`src/rtl/control_unit_pkg.sv`:
```
// Shared definitions for the mini-CPU control sequencer: opcodes, IR field
// positions, state encoding and the control-strobe bundle.
package cpu_ctrl_pkg;

    localparam logic [4:0] OP_ADD  = 5'b00011;
    localparam logic [4:0] OP_SUB  = 5'b00100;
    localparam logic [4:0] OP_NEG  = 5'b00101;
    localparam logic [4:0] OP_NOT  = 5'b00110;
    localparam logic [4:0] OP_AND  = 5'b01000;
    localparam logic [4:0] OP_OR   = 5'b01001;
    localparam logic [4:0] OP_MUL  = 5'b01010;
    localparam logic [4:0] OP_DIV  = 5'b01011;
    localparam logic [4:0] OP_NOP  = 5'b11010;
    localparam logic [4:0] OP_HALT = 5'b11011;

    localparam int OPC_HI = 31;
    localparam int OPC_LO = 27;
    localparam int RA_HI  = 26;
    localparam int RA_LO  = 23;
    localparam int RB_HI  = 22;
    localparam int RB_LO  = 19;
    localparam int RC_HI  = 18;
    localparam int RC_LO  = 15;

    localparam int MEM_WAIT_MAX_DEF = 15;
    localparam int WAIT_W           = 8;
    typedef logic [WAIT_W-1:0] wait_t;

    typedef enum logic [3:0] {
        ST_RST   = 4'd0,
        ST_T0    = 4'd1,
        ST_T1    = 4'd2,
        ST_T2    = 4'd3,
        ST_T3    = 4'd4,
        ST_T4    = 4'd5,
        ST_T5    = 4'd6,
        ST_T6    = 4'd7,
        ST_HALT  = 4'd8,
        ST_FAULT = 4'd9
    } state_t;

    typedef struct packed {
        logic        pc_out;
        logic        zhigh_out;
        logic        zlow_out;
        logic        mdr_out;
        logic        hi_out;
        logic        lo_out;
        logic        mar_in;
        logic        pc_in;
        logic        mdr_in;
        logic        ir_in;
        logic        y_in;
        logic        z_in;
        logic        hi_in;
        logic        lo_in;
        logic        inc_pc;
        logic        read;
        logic        run;
        logic [15:0] r_out;
        logic [15:0] r_in;
        logic [4:0]  op;
    } ctrl_t;

    function automatic logic [15:0] onehot16(input logic [3:0] idx);
        onehot16 = 16'd1 << idx;
    endfunction

endpackage

```
`src/rtl/control_unit_if.sv`:
```
// Datapath control interface: the sequencer (master) drives every strobe,
// the datapath (slave) supplies IR and the memory-ready handshake.
interface control_unit_if;
    logic [31:0] IR;
    logic        Mem_rdy;
    logic        PCout, Zhighout, Zlowout, MDRout, HIOut, LOout;
    logic        MARin, PCin, MDRin, IRin, Yin, Zin, HIin, LOin;
    logic        InPC;
    logic        Read;
    logic [15:0] Rout;
    logic [15:0] Rin;
    logic [4:0]  op;
    logic        Run;

    modport master (
        input  IR, Mem_rdy,
        output PCout, Zhighout, Zlowout, MDRout, HIOut, LOout,
        output MARin, PCin, MDRin, IRin, Yin, Zin, HIin, LOin,
        output InPC, Read, Rout, Rin, op, Run
    );

    modport slave (
        output IR, Mem_rdy,
        input  PCout, Zhighout, Zlowout, MDRout, HIOut, LOout,
        input  MARin, PCin, MDRin, IRin, Yin, Zin, HIin, LOin,
        input  InPC, Read, Rout, Rin, op, Run
    );
endinterface

```
`src/rtl/control_unit_decode.sv`:
```
// Combinational instruction decoder: opcode class flags and one-hot
// register selects taken straight from the IR fields.
module instr_decode
    import cpu_ctrl_pkg::*;
(
    input  logic [31:0] ir,
    output logic [4:0]  opcode,
    output logic        is_binary,
    output logic        is_unary,
    output logic        is_muldiv,
    output logic        is_nop,
    output logic        is_halt,
    output logic        is_illegal,
    output logic [15:0] ra_oh,
    output logic [15:0] rb_oh,
    output logic [15:0] rc_oh
);

    logic unused_bits_s;

    assign opcode        = ir[OPC_HI:OPC_LO];
    assign ra_oh         = onehot16(ir[RA_HI:RA_LO]);
    assign rb_oh         = onehot16(ir[RB_HI:RB_LO]);
    assign rc_oh         = onehot16(ir[RC_HI:RC_LO]);
    assign unused_bits_s = ^ir[RC_LO-1:0];

    // Classify the opcode; anything unlisted is illegal.
    always_comb begin
        is_binary  = 1'b0;
        is_unary   = 1'b0;
        is_muldiv  = 1'b0;
        is_nop     = 1'b0;
        is_halt    = 1'b0;
        is_illegal = 1'b0;
        case (opcode)
            OP_ADD, OP_SUB, OP_AND, OP_OR: is_binary = 1'b1;
            OP_MUL, OP_DIV: begin
                is_binary = 1'b1;
                is_muldiv = 1'b1;
            end
            OP_NEG, OP_NOT: is_unary = 1'b1;
            OP_NOP:         is_nop   = 1'b1;
            OP_HALT:        is_halt  = 1'b1;
            default:        is_illegal = 1'b1;
        endcase
    end

endmodule

```
`src/rtl/control_unit.sv`:
```
// Hardwired Moore control sequencer for the mini CPU (fetch, decode, ALU T-states).
// Optional macro CU_STOP_EN adds a Stop input that halts at instruction boundaries.
module control_unit
    import cpu_ctrl_pkg::*;
#(
    parameter int MEM_WAIT_MAX = MEM_WAIT_MAX_DEF
) (
    input  logic Clock,
    input  logic clear,
`ifdef CU_STOP_EN
    input  logic Stop,
`endif
    control_unit_if.master cu
);

    localparam wait_t WAIT_LAST = wait_t'(MEM_WAIT_MAX - 1);

    state_t      state_r, state_next_s;
    wait_t       wait_r, wait_next_s;
    ctrl_t       ctrl_s;
    logic        stop_s;

    logic [4:0]  opcode_s;
    logic        dec_binary_s, dec_unary_s, dec_muldiv_s;
    logic        dec_nop_s, dec_halt_s, dec_illegal_s;
    logic [15:0] ra_oh_s, rb_oh_s, rc_oh_s;

`ifdef CU_STOP_EN
    assign stop_s = Stop;
`else
    assign stop_s = 1'b0;
`endif

    instr_decode u_decode (
        .ir         (cu.IR),
        .opcode     (opcode_s),
        .is_binary  (dec_binary_s),
        .is_unary   (dec_unary_s),
        .is_muldiv  (dec_muldiv_s),
        .is_nop     (dec_nop_s),
        .is_halt    (dec_halt_s),
        .is_illegal (dec_illegal_s),
        .ra_oh      (ra_oh_s),
        .rb_oh      (rb_oh_s),
        .rc_oh      (rc_oh_s)
    );

    // Next-state and wait-counter logic.
    always_comb begin
        state_next_s = state_r;
        wait_next_s  = wait_r;
        case (state_r)
            ST_RST: state_next_s = ST_T0;
            ST_T0: begin
                state_next_s = ST_T1;
                wait_next_s  = '0;
            end
            ST_T1: begin
                if (cu.Mem_rdy) begin
                    state_next_s = ST_T2;
                end else if (wait_r == WAIT_LAST) begin
                    state_next_s = ST_FAULT;
                end else begin
                    wait_next_s = wait_r + wait_t'(1);
                end
            end
            ST_T2: state_next_s = ST_T3;
            ST_T3: begin
                if (dec_illegal_s) begin
                    state_next_s = ST_FAULT;
                end else if (dec_nop_s) begin
                    state_next_s = stop_s ? ST_HALT : ST_T0;
                end else if (dec_halt_s) begin
                    state_next_s = ST_HALT;
                end else if (dec_binary_s) begin
                    state_next_s = ST_T4;
                end else if (dec_unary_s) begin
                    state_next_s = ST_T5;
                end else begin
                    state_next_s = ST_FAULT;
                end
            end
            ST_T4: state_next_s = ST_T5;
            ST_T5: begin
                if (dec_muldiv_s) begin
                    state_next_s = ST_T6;
                end else begin
                    state_next_s = stop_s ? ST_HALT : ST_T0;
                end
            end
            ST_T6:    state_next_s = stop_s ? ST_HALT : ST_T0;
            ST_HALT:  state_next_s = ST_HALT;
            ST_FAULT: state_next_s = ST_FAULT;
            default:  state_next_s = ST_FAULT;
        endcase
    end

    // State register and T1 wait counter with synchronous clear.
    always_ff @(posedge Clock) begin
        if (clear) begin
            state_r <= ST_RST;
            wait_r  <= '0;
        end else begin
            state_r <= state_next_s;
            wait_r  <= wait_next_s;
        end
    end

    // Moore decode of state plus the datapath IR. The IR register is loaded on
    // the same edge that enters T3, so these strobes cannot be pre-registered.
    always_comb begin
        ctrl_s     = '0;
        ctrl_s.run = 1'b1;
        case (state_r)
            ST_RST: ctrl_s.run = 1'b1;
            ST_T0: begin
                ctrl_s.pc_out = 1'b1;
                ctrl_s.mar_in = 1'b1;
                ctrl_s.inc_pc = 1'b1;
                ctrl_s.z_in   = 1'b1;
            end
            ST_T1: begin
                ctrl_s.zlow_out = 1'b1;
                ctrl_s.pc_in    = (wait_r == '0);
                ctrl_s.read     = 1'b1;
                ctrl_s.mdr_in   = 1'b1;
            end
            ST_T2: begin
                ctrl_s.mdr_out = 1'b1;
                ctrl_s.ir_in   = 1'b1;
            end
            ST_T3: begin
                if (dec_binary_s) begin
                    ctrl_s.r_out = rb_oh_s;
                    ctrl_s.y_in  = 1'b1;
                end else if (dec_unary_s) begin
                    ctrl_s.r_out = rb_oh_s;
                    ctrl_s.op    = opcode_s;
                    ctrl_s.z_in  = 1'b1;
                end else begin
                    ctrl_s.run = 1'b1;
                end
            end
            ST_T4: begin
                ctrl_s.r_out = rc_oh_s;
                ctrl_s.op    = opcode_s;
                ctrl_s.z_in  = 1'b1;
            end
            ST_T5: begin
                ctrl_s.zlow_out = 1'b1;
                if (dec_muldiv_s) begin
                    ctrl_s.lo_in = 1'b1;
                end else begin
                    ctrl_s.r_in = ra_oh_s;
                end
            end
            ST_T6: begin
                ctrl_s.zhigh_out = 1'b1;
                ctrl_s.hi_in     = 1'b1;
            end
            ST_HALT, ST_FAULT: ctrl_s.run = 1'b0;
            default:           ctrl_s.run = 1'b0;
        endcase
    end

    assign cu.PCout    = ctrl_s.pc_out;
    assign cu.Zhighout = ctrl_s.zhigh_out;
    assign cu.Zlowout  = ctrl_s.zlow_out;
    assign cu.MDRout   = ctrl_s.mdr_out;
    assign cu.HIOut    = ctrl_s.hi_out;
    assign cu.LOout    = ctrl_s.lo_out;
    assign cu.MARin    = ctrl_s.mar_in;
    assign cu.PCin     = ctrl_s.pc_in;
    assign cu.MDRin    = ctrl_s.mdr_in;
    assign cu.IRin     = ctrl_s.ir_in;
    assign cu.Yin      = ctrl_s.y_in;
    assign cu.Zin      = ctrl_s.z_in;
    assign cu.HIin     = ctrl_s.hi_in;
    assign cu.LOin     = ctrl_s.lo_in;
    assign cu.InPC     = ctrl_s.inc_pc;
    assign cu.Read     = ctrl_s.read;
    assign cu.Rout     = ctrl_s.r_out;
    assign cu.Rin      = ctrl_s.r_in;
    assign cu.op       = ctrl_s.op;
    assign cu.Run      = ctrl_s.run;

endmodule
```
`src/flat_wrapper.sv`:
```
// flat-port wrapper written by rule: the top's interface ports become plain ports
module control_unit_flat import cpu_ctrl_pkg::*;
#(
    parameter int MEM_WAIT_MAX = MEM_WAIT_MAX_DEF
)
  (Clock, clear, cu_IR, cu_Mem_rdy, cu_PCout, cu_Zhighout, cu_Zlowout, cu_MDRout, cu_HIOut, cu_LOout, cu_MARin, cu_PCin, cu_MDRin, cu_IRin, cu_Yin, cu_Zin, cu_HIin, cu_LOin, cu_InPC, cu_Read, cu_Rout, cu_Rin, cu_op, cu_Run);
  control_unit_if cu_i ();
  input  logic Clock;
  input  logic clear;
  input wire logic [$bits(cu_i.IR)-1:0] cu_IR;
  input wire logic [$bits(cu_i.Mem_rdy)-1:0] cu_Mem_rdy;
  output wire logic [$bits(cu_i.PCout)-1:0] cu_PCout;
  output wire logic [$bits(cu_i.Zhighout)-1:0] cu_Zhighout;
  output wire logic [$bits(cu_i.Zlowout)-1:0] cu_Zlowout;
  output wire logic [$bits(cu_i.MDRout)-1:0] cu_MDRout;
  output wire logic [$bits(cu_i.HIOut)-1:0] cu_HIOut;
  output wire logic [$bits(cu_i.LOout)-1:0] cu_LOout;
  output wire logic [$bits(cu_i.MARin)-1:0] cu_MARin;
  output wire logic [$bits(cu_i.PCin)-1:0] cu_PCin;
  output wire logic [$bits(cu_i.MDRin)-1:0] cu_MDRin;
  output wire logic [$bits(cu_i.IRin)-1:0] cu_IRin;
  output wire logic [$bits(cu_i.Yin)-1:0] cu_Yin;
  output wire logic [$bits(cu_i.Zin)-1:0] cu_Zin;
  output wire logic [$bits(cu_i.HIin)-1:0] cu_HIin;
  output wire logic [$bits(cu_i.LOin)-1:0] cu_LOin;
  output wire logic [$bits(cu_i.InPC)-1:0] cu_InPC;
  output wire logic [$bits(cu_i.Read)-1:0] cu_Read;
  output wire logic [$bits(cu_i.Rout)-1:0] cu_Rout;
  output wire logic [$bits(cu_i.Rin)-1:0] cu_Rin;
  output wire logic [$bits(cu_i.op)-1:0] cu_op;
  output wire logic [$bits(cu_i.Run)-1:0] cu_Run;
  assign cu_i.IR = cu_IR;
  assign cu_i.Mem_rdy = cu_Mem_rdy;
  assign cu_PCout = cu_i.PCout;
  assign cu_Zhighout = cu_i.Zhighout;
  assign cu_Zlowout = cu_i.Zlowout;
  assign cu_MDRout = cu_i.MDRout;
  assign cu_HIOut = cu_i.HIOut;
  assign cu_LOout = cu_i.LOout;
  assign cu_MARin = cu_i.MARin;
  assign cu_PCin = cu_i.PCin;
  assign cu_MDRin = cu_i.MDRin;
  assign cu_IRin = cu_i.IRin;
  assign cu_Yin = cu_i.Yin;
  assign cu_Zin = cu_i.Zin;
  assign cu_HIin = cu_i.HIin;
  assign cu_LOin = cu_i.LOin;
  assign cu_InPC = cu_i.InPC;
  assign cu_Read = cu_i.Read;
  assign cu_Rout = cu_i.Rout;
  assign cu_Rin = cu_i.Rin;
  assign cu_op = cu_i.op;
  assign cu_Run = cu_i.Run;
  control_unit #(.MEM_WAIT_MAX(MEM_WAIT_MAX)) u_core (.Clock(Clock), .clear(clear), .cu(cu_i));
endmodule
```
`config.mk`:
```
export PLATFORM = asap7
export DESIGN_NAME = control_unit_flat
export DESIGN_NICKNAME = d
export VERILOG_FILES = /design/src/rtl/control_unit_pkg.sv /design/src/rtl/control_unit_if.sv /design/src/rtl/control_unit_decode.sv /design/src/rtl/control_unit.sv /design/src/flat_wrapper.sv
export SDC_FILE = /design/constraint.sdc
export NUM_CORES = 1
export LEC_CHECK = 0
export BUFFER_PORTS_ARGS = -buffer_cell BUFx4_ASAP7_75t_R
export CAP_MARGIN = 20
export CORE_UTILIZATION = 55
export CORNER = TC
export CTS_CLUSTER_SIZE = 14
export DETAILED_ROUTE_END_ITERATION = 8
export MAX_ROUTING_LAYER = M5
export PLACE_DENSITY_LB_ADDON = 0.12
export SETUP_SLACK_MARGIN = 50.0
export SYNTH_ARGS = -nofsm -noshare
export SYNTH_HDL_FRONTEND = slang
export SYNTH_HIERARCHICAL = 1
export SYNTH_MINIMUM_KEEP_SIZE = 0
export SYNTH_SLANG_ARGS = --single-unit
```
`constraint.sdc`:
```
# times in ps, capacitances in fF
create_clock -name Clock -period 440 [get_ports Clock]
set_clock_uncertainty 20 [all_clocks]
set_input_delay 22 -clock Clock [delete_from_list [all_inputs] [get_ports Clock]]
set_output_delay 22 -clock Clock [all_outputs]
set_load 3 [all_outputs]
```
### Yosys cells after proc, flatten, opt, wreduce, memory -nomap -nowiden

Cells that the tools add are included.

* $add $sub $neg: 1
* equal/unequal tests: 22
* shift operators: 3
* mux-type cells: 39
* reductions and logical operators: 12

Operators by type and width (number)
* 2-to-1 mux 16 bit: 4
* left shift 1 x 4 -> 16 bit (first input constant): 3
* case mux 16 bit (2 select lines): 1
* case mux 4 bit (8 select lines): 1
* 2-to-1 mux 4 bit: 7
* == test 5 x 4 -> 1 bit (second input constant): 4
* 2-to-1 mux 1 bit: 17
* == test 4 x 3 -> 1 bit (second input constant): 4
* 2-to-1 mux 8 bit: 2
* case mux 8 bit (2 select lines): 1
* == test 5 x 3 -> 1 bit (second input constant): 3
* == test 5 bit (second input constant): 2
* 2-to-1 mux 5 bit: 2
* case mux 5 bit (2 select lines): 1
* OR reduction 10 bit: 1
* OR reduction 2 bit: 5
* adder 8 x 1 -> 8 bit (second input constant): 1
* == test 4 x 2 -> 1 bit (second input constant): 2
* == test 8 x 4 -> 1 bit (second input constant): 1
* logical NOT 8 bit: 1
* OR reduction 8 bit: 1
* OR reduction 6 bit: 1
* == test 5 x 2 -> 1 bit (second input constant): 1
* == test 4 x 1 -> 1 bit (second input constant): 1
* 9 further kinds: 10

* register bits: 12
* input bits: 35
* output and inout bits: 54
* word-level logic and storage cells: 79

### Longest topological paths before layout

* depth after elaboration: 9
* mapped depth: 8
* depth with buffers taken out: 8

### Hierarchy

Netlist, hierarchy kept.

Modules (own cells, without submodules)
* control_unit: instances 1, cells each 155, area each 17.321 sq um, seq. area each 3.499 sq um
* instr_decode: instances 1, cells each 111, area each 11.402 sq um, seq. area each 0.000 sq um

### Worst setup path after synthesis

OpenSTA, ideal clock, no wires.

* path type: reg-to-reg
* start point: register u_core.state_r[3]
* end point: register u_core.wait_r[7]
* library setup time: 20.1 ps
* arrival time: 256.2 ps
* data required time: 399.9 ps
* setup slack: 143.7 ps
* cell stages (with the launch flop): 8
* buffers on the path: 2
* clock period less this slack: 296.3 ps
* cells stage by stage: DFFHQNx1 -> BUFx6f -> INVx4 -> OR5x1 -> OA21x2 -> BUFx6f -> OAI21x1 -> AND3x2

* word-level cells in the longest chain between the ends: 3
* elaborated cells on any way between the ends: 7
* those cells by class: eq/ne: 4; mux: 1; reduce/logical: 2

Ends and longest elaborated chain
* from (decl): RTL line control_unit.sv:18 `state_t state_r, state_next_s;`
* from (signal assigned): RTL line control_unit.sv:104 `state_r <= state_next_s;`
* == test 4 x 2 -> 1 bit / == test 4 x 1 -> 1 bit (equally long branches): RTL line control_unit.sv:52 `case (state_r)`
* != test 2 bit (no source line) / nonzero test 2 bit (equally long branches)
* AND reduction 3 bit (no source line)
* to (signal assigned): RTL line control_unit.sv:105 `wait_r <= wait_next_s;`
* to (decl): RTL line control_unit.sv:19 `wait_t wait_r, wait_next_s;`

Several ways; a longest one is shown, not always the timed one.
A chain may end at the register's enable or synchronous reset.

### Worst setup path after layout

* start point: register u_core.state_r[3]
* end point: output port cu_Rout[7]

* word-level cells in the longest chain between the ends: 2
* elaborated cells on any way between the ends: 3
* those cells by class: eq/ne: 2; mux: 1

Ends and longest elaborated chain
* == test 4 x 3 -> 1 bit: RTL line control_unit.sv:114 `case (state_r)`
* case mux 16 bit (2 select lines) (*): RTL line control_unit.sv:114
* to (decl): RTL line flat_wrapper.sv:28 `output wire logic [$bits(cu_i.Rout)-1:0] cu_Rout;`

Mark *: on every way between the ends. The rest lies on a longest branch, timed or not.

==> reports/results.txt <==
Status -> finished clean
Post-route worst setup slack -> 79.4 ps
Post-Syn Area -> 28.7 um^2
Post-synth cell types -> 37
Maximum vdd drop -> 1630 uV
Worst-path clk slew -> 21 ps
I/O pins -> 89
Fin. max-slew vios -> 0
FF+latch count, synth -> 12
Area of the multi-input gates -> 19.9 um^2
Die Ht -> 9.23 um
Routed wire per std cell -> 1.51 um
RSZ-0062 raised after global routing -> false
Synth top area share -> 12.8%
Register area share after synthesis -> 12.2%
Post-DRT Antenna Nets -> 0
Final setup fails -> 0
Filler cells -> 319
Initial core utilization -> 57.0%
Synth area leader -> AND2x2
Ant diodes -> 0
Post-synthesis average cell area -> 0.108 um^2
Number of buffers created by CTS -> 3
Largest cells by area after synthesis -> AND2x2 13%, DFFHQNx1 12%, AO22x1 7.3%
Drt drc -> 0
Arr. time, crit path -> 319 ps
GR Util All Layers -> 10.2%
Ys flop type -> DFFHQNx1
Synth-to-layout area growth -> 19.9%
Pre-antenna DRT Iters -> 2
Vias -> 2331
Syn. warnings -> 34
Placement row count -> 26
Top cells by count, synth -> 42 x AND2x2, 19 x AND3x1, 18 x AND3x2, 18 x BUFx2, 17 x INVx1
Die area -> 85.1 um^2
Vias in the first global route -> 2166
Setup total negative slack -> 0 ps
Critical path startpoint category -> flop
Crit. End Element -> output port
IO buf count -> 71
Cts hold-fix bufs -> 2
Crit Path Class -> flop to output port
Die W -> 9.23 um
FF/Latch Area -> 3.50 um^2
Nets -> 347
Clock sink count -> 12
Required @ worst endpoint -> 398 ps
Final Critical Period -> 361 ps
Max-slew headroom at the worst pin -> 69.6%
Non-Filler Instances -> 362
Global-route wire length before repair -> 905 um
Post-Place Setup Slack -> 123 ps
Synthesized instance count -> 266
Vias per cell -> 6.44
DP Wirelength -> 459 um
H-tree Lvls -> 1
WL final -> 547 um
MaxCap Viol Count -> 0
Final Cycle Share -> 82.0%
Max Buffers Root-to-Sink -> 2
PwrDens -> 5270 nW/um^2
Critical path fanouts, max -> 16
Hold Slack -> 11.9 ps
Core area -> 50.4 um^2
CTS resizes -> 0
Share of cells above drive strength 1 -> 59.7%
Leak pwr -> 39.0 nW
Largest net degree at the start of global routing -> 18
CTS tree -> done
Clock root cell -> BUFx2
Grt ovf -> 0
Clock Latency Late Sink -> 40 ps
Fin. Hold Viols -> 0
HP Class -> input port to flop
First-iteration detailed-routing DRC count -> 38
Count leader, synth -> AND2x2
Final GP Congestion -> 0.582
Share of flip-flops with an asynchronous set or reset -> 0%
Setup bufs post-CTS -> 0
Max Fclk -> 2770 MHz
Worst-Margin Slew -> 97.4 ps
Placed Cells -> 357
[worst max-delay path, stage by stage (launching register included)]
cell,delay (ps)
DFFHQNx1,89
NAND2x1,44
OR3x1,30
NOR2x1,39
AO22x1,43
BUFx4,30
[final timing paths]
check	slack [ps]	end	cells past startpoint	start
max	79	cu_Rout[7]	5	u_core/state_r[3]
min	12	u_core/wait_r[0]	4	clear
min reg2reg	53	u_core/wait_r[7]	2	u_core/wait_r[7]
max reg2reg	117	u_core/wait_r[1]	5	u_core/state_r[0]
[layer usage]
layer / wire (um) / vias to the layer above / global-route usage, %
M3: 271 / 117 / 15.9
M6: 0 / 0 / -
M7: 0 / - / -
M2: 219 / 1198 / 17.5
M1: - / 974 / -
M4: 30 / 42 / 1.47
M5: 25 / 0 / 2.83
[cell families (layout without fill, tap and decap cells)]
logic type      count (synthesis)  after routing  synth area share (%)
compound gates                 42             42                  18.2
xor+xnor                        2              2                  1.22
buf+inv                        65            108                  18.4
flops                          12             12                  12.2
other cells                     1              2                 0.152
simple gates                  144            144                  49.8
[registers in the layout, summed over array words and instances (netlist names)]
register,count
u_core/state_r,4
u_core/wait_r,8
[power by group]
group / switching (W) / total (W) / internal (W)
Combinational: 0.0000607 / 0.000114 / 0.0000533
Clock: 0.0000101 / 0.0000171 / 0.00000705
Sequential: 0.0000105 / 0.0000503 / 0.0000398
[cells in the final DEF, fill, tap and decap left out, types with 7 or more instances in the layout]
cell,Yosys,routed
AND2x2,42,42
AND4x1,8,8
AO22x1,16,16
BUFx4,0,71
AND2x4,12,12
AND3x1,19,19
INVx3,10,10
AND3x2,18,18
INVx1,17,17
OA21x2,7,7
OR3x1,7,7
DFFHQNx1,12,12
NOR2x1,16,16
[per-stage QoR]
stage | utilization [%] | total power, W | instance area (um^2)
after global routing | 68.3 | 0.000187 | 34.5
final | 68.3 | 0.000181 | 34.5
after floorplan | - | 0.000150 | 28.8
after global placement | 67.6 | 0.000165 | 34.1
after CTS | 68.3 | 0.000182 | 34.5
after detailed placement | 67.6 | 0.000166 | 34.1
[cell type report]
| cell class | count | area share (%) |
|---|---|---|
| clock buffer | 3 | 0.635 |
| inverter | 32 | 5.37 |
| multi-input combinational | 188 | 57.7 |
| sequential | 12 | 10.2 |
| tap | 52 | 4.40 |
| tie | 2 | 0.254 |
| timing repair buffer | 73 | 21.5 |
No activity file was read; power rests on OpenSTA's default activity.
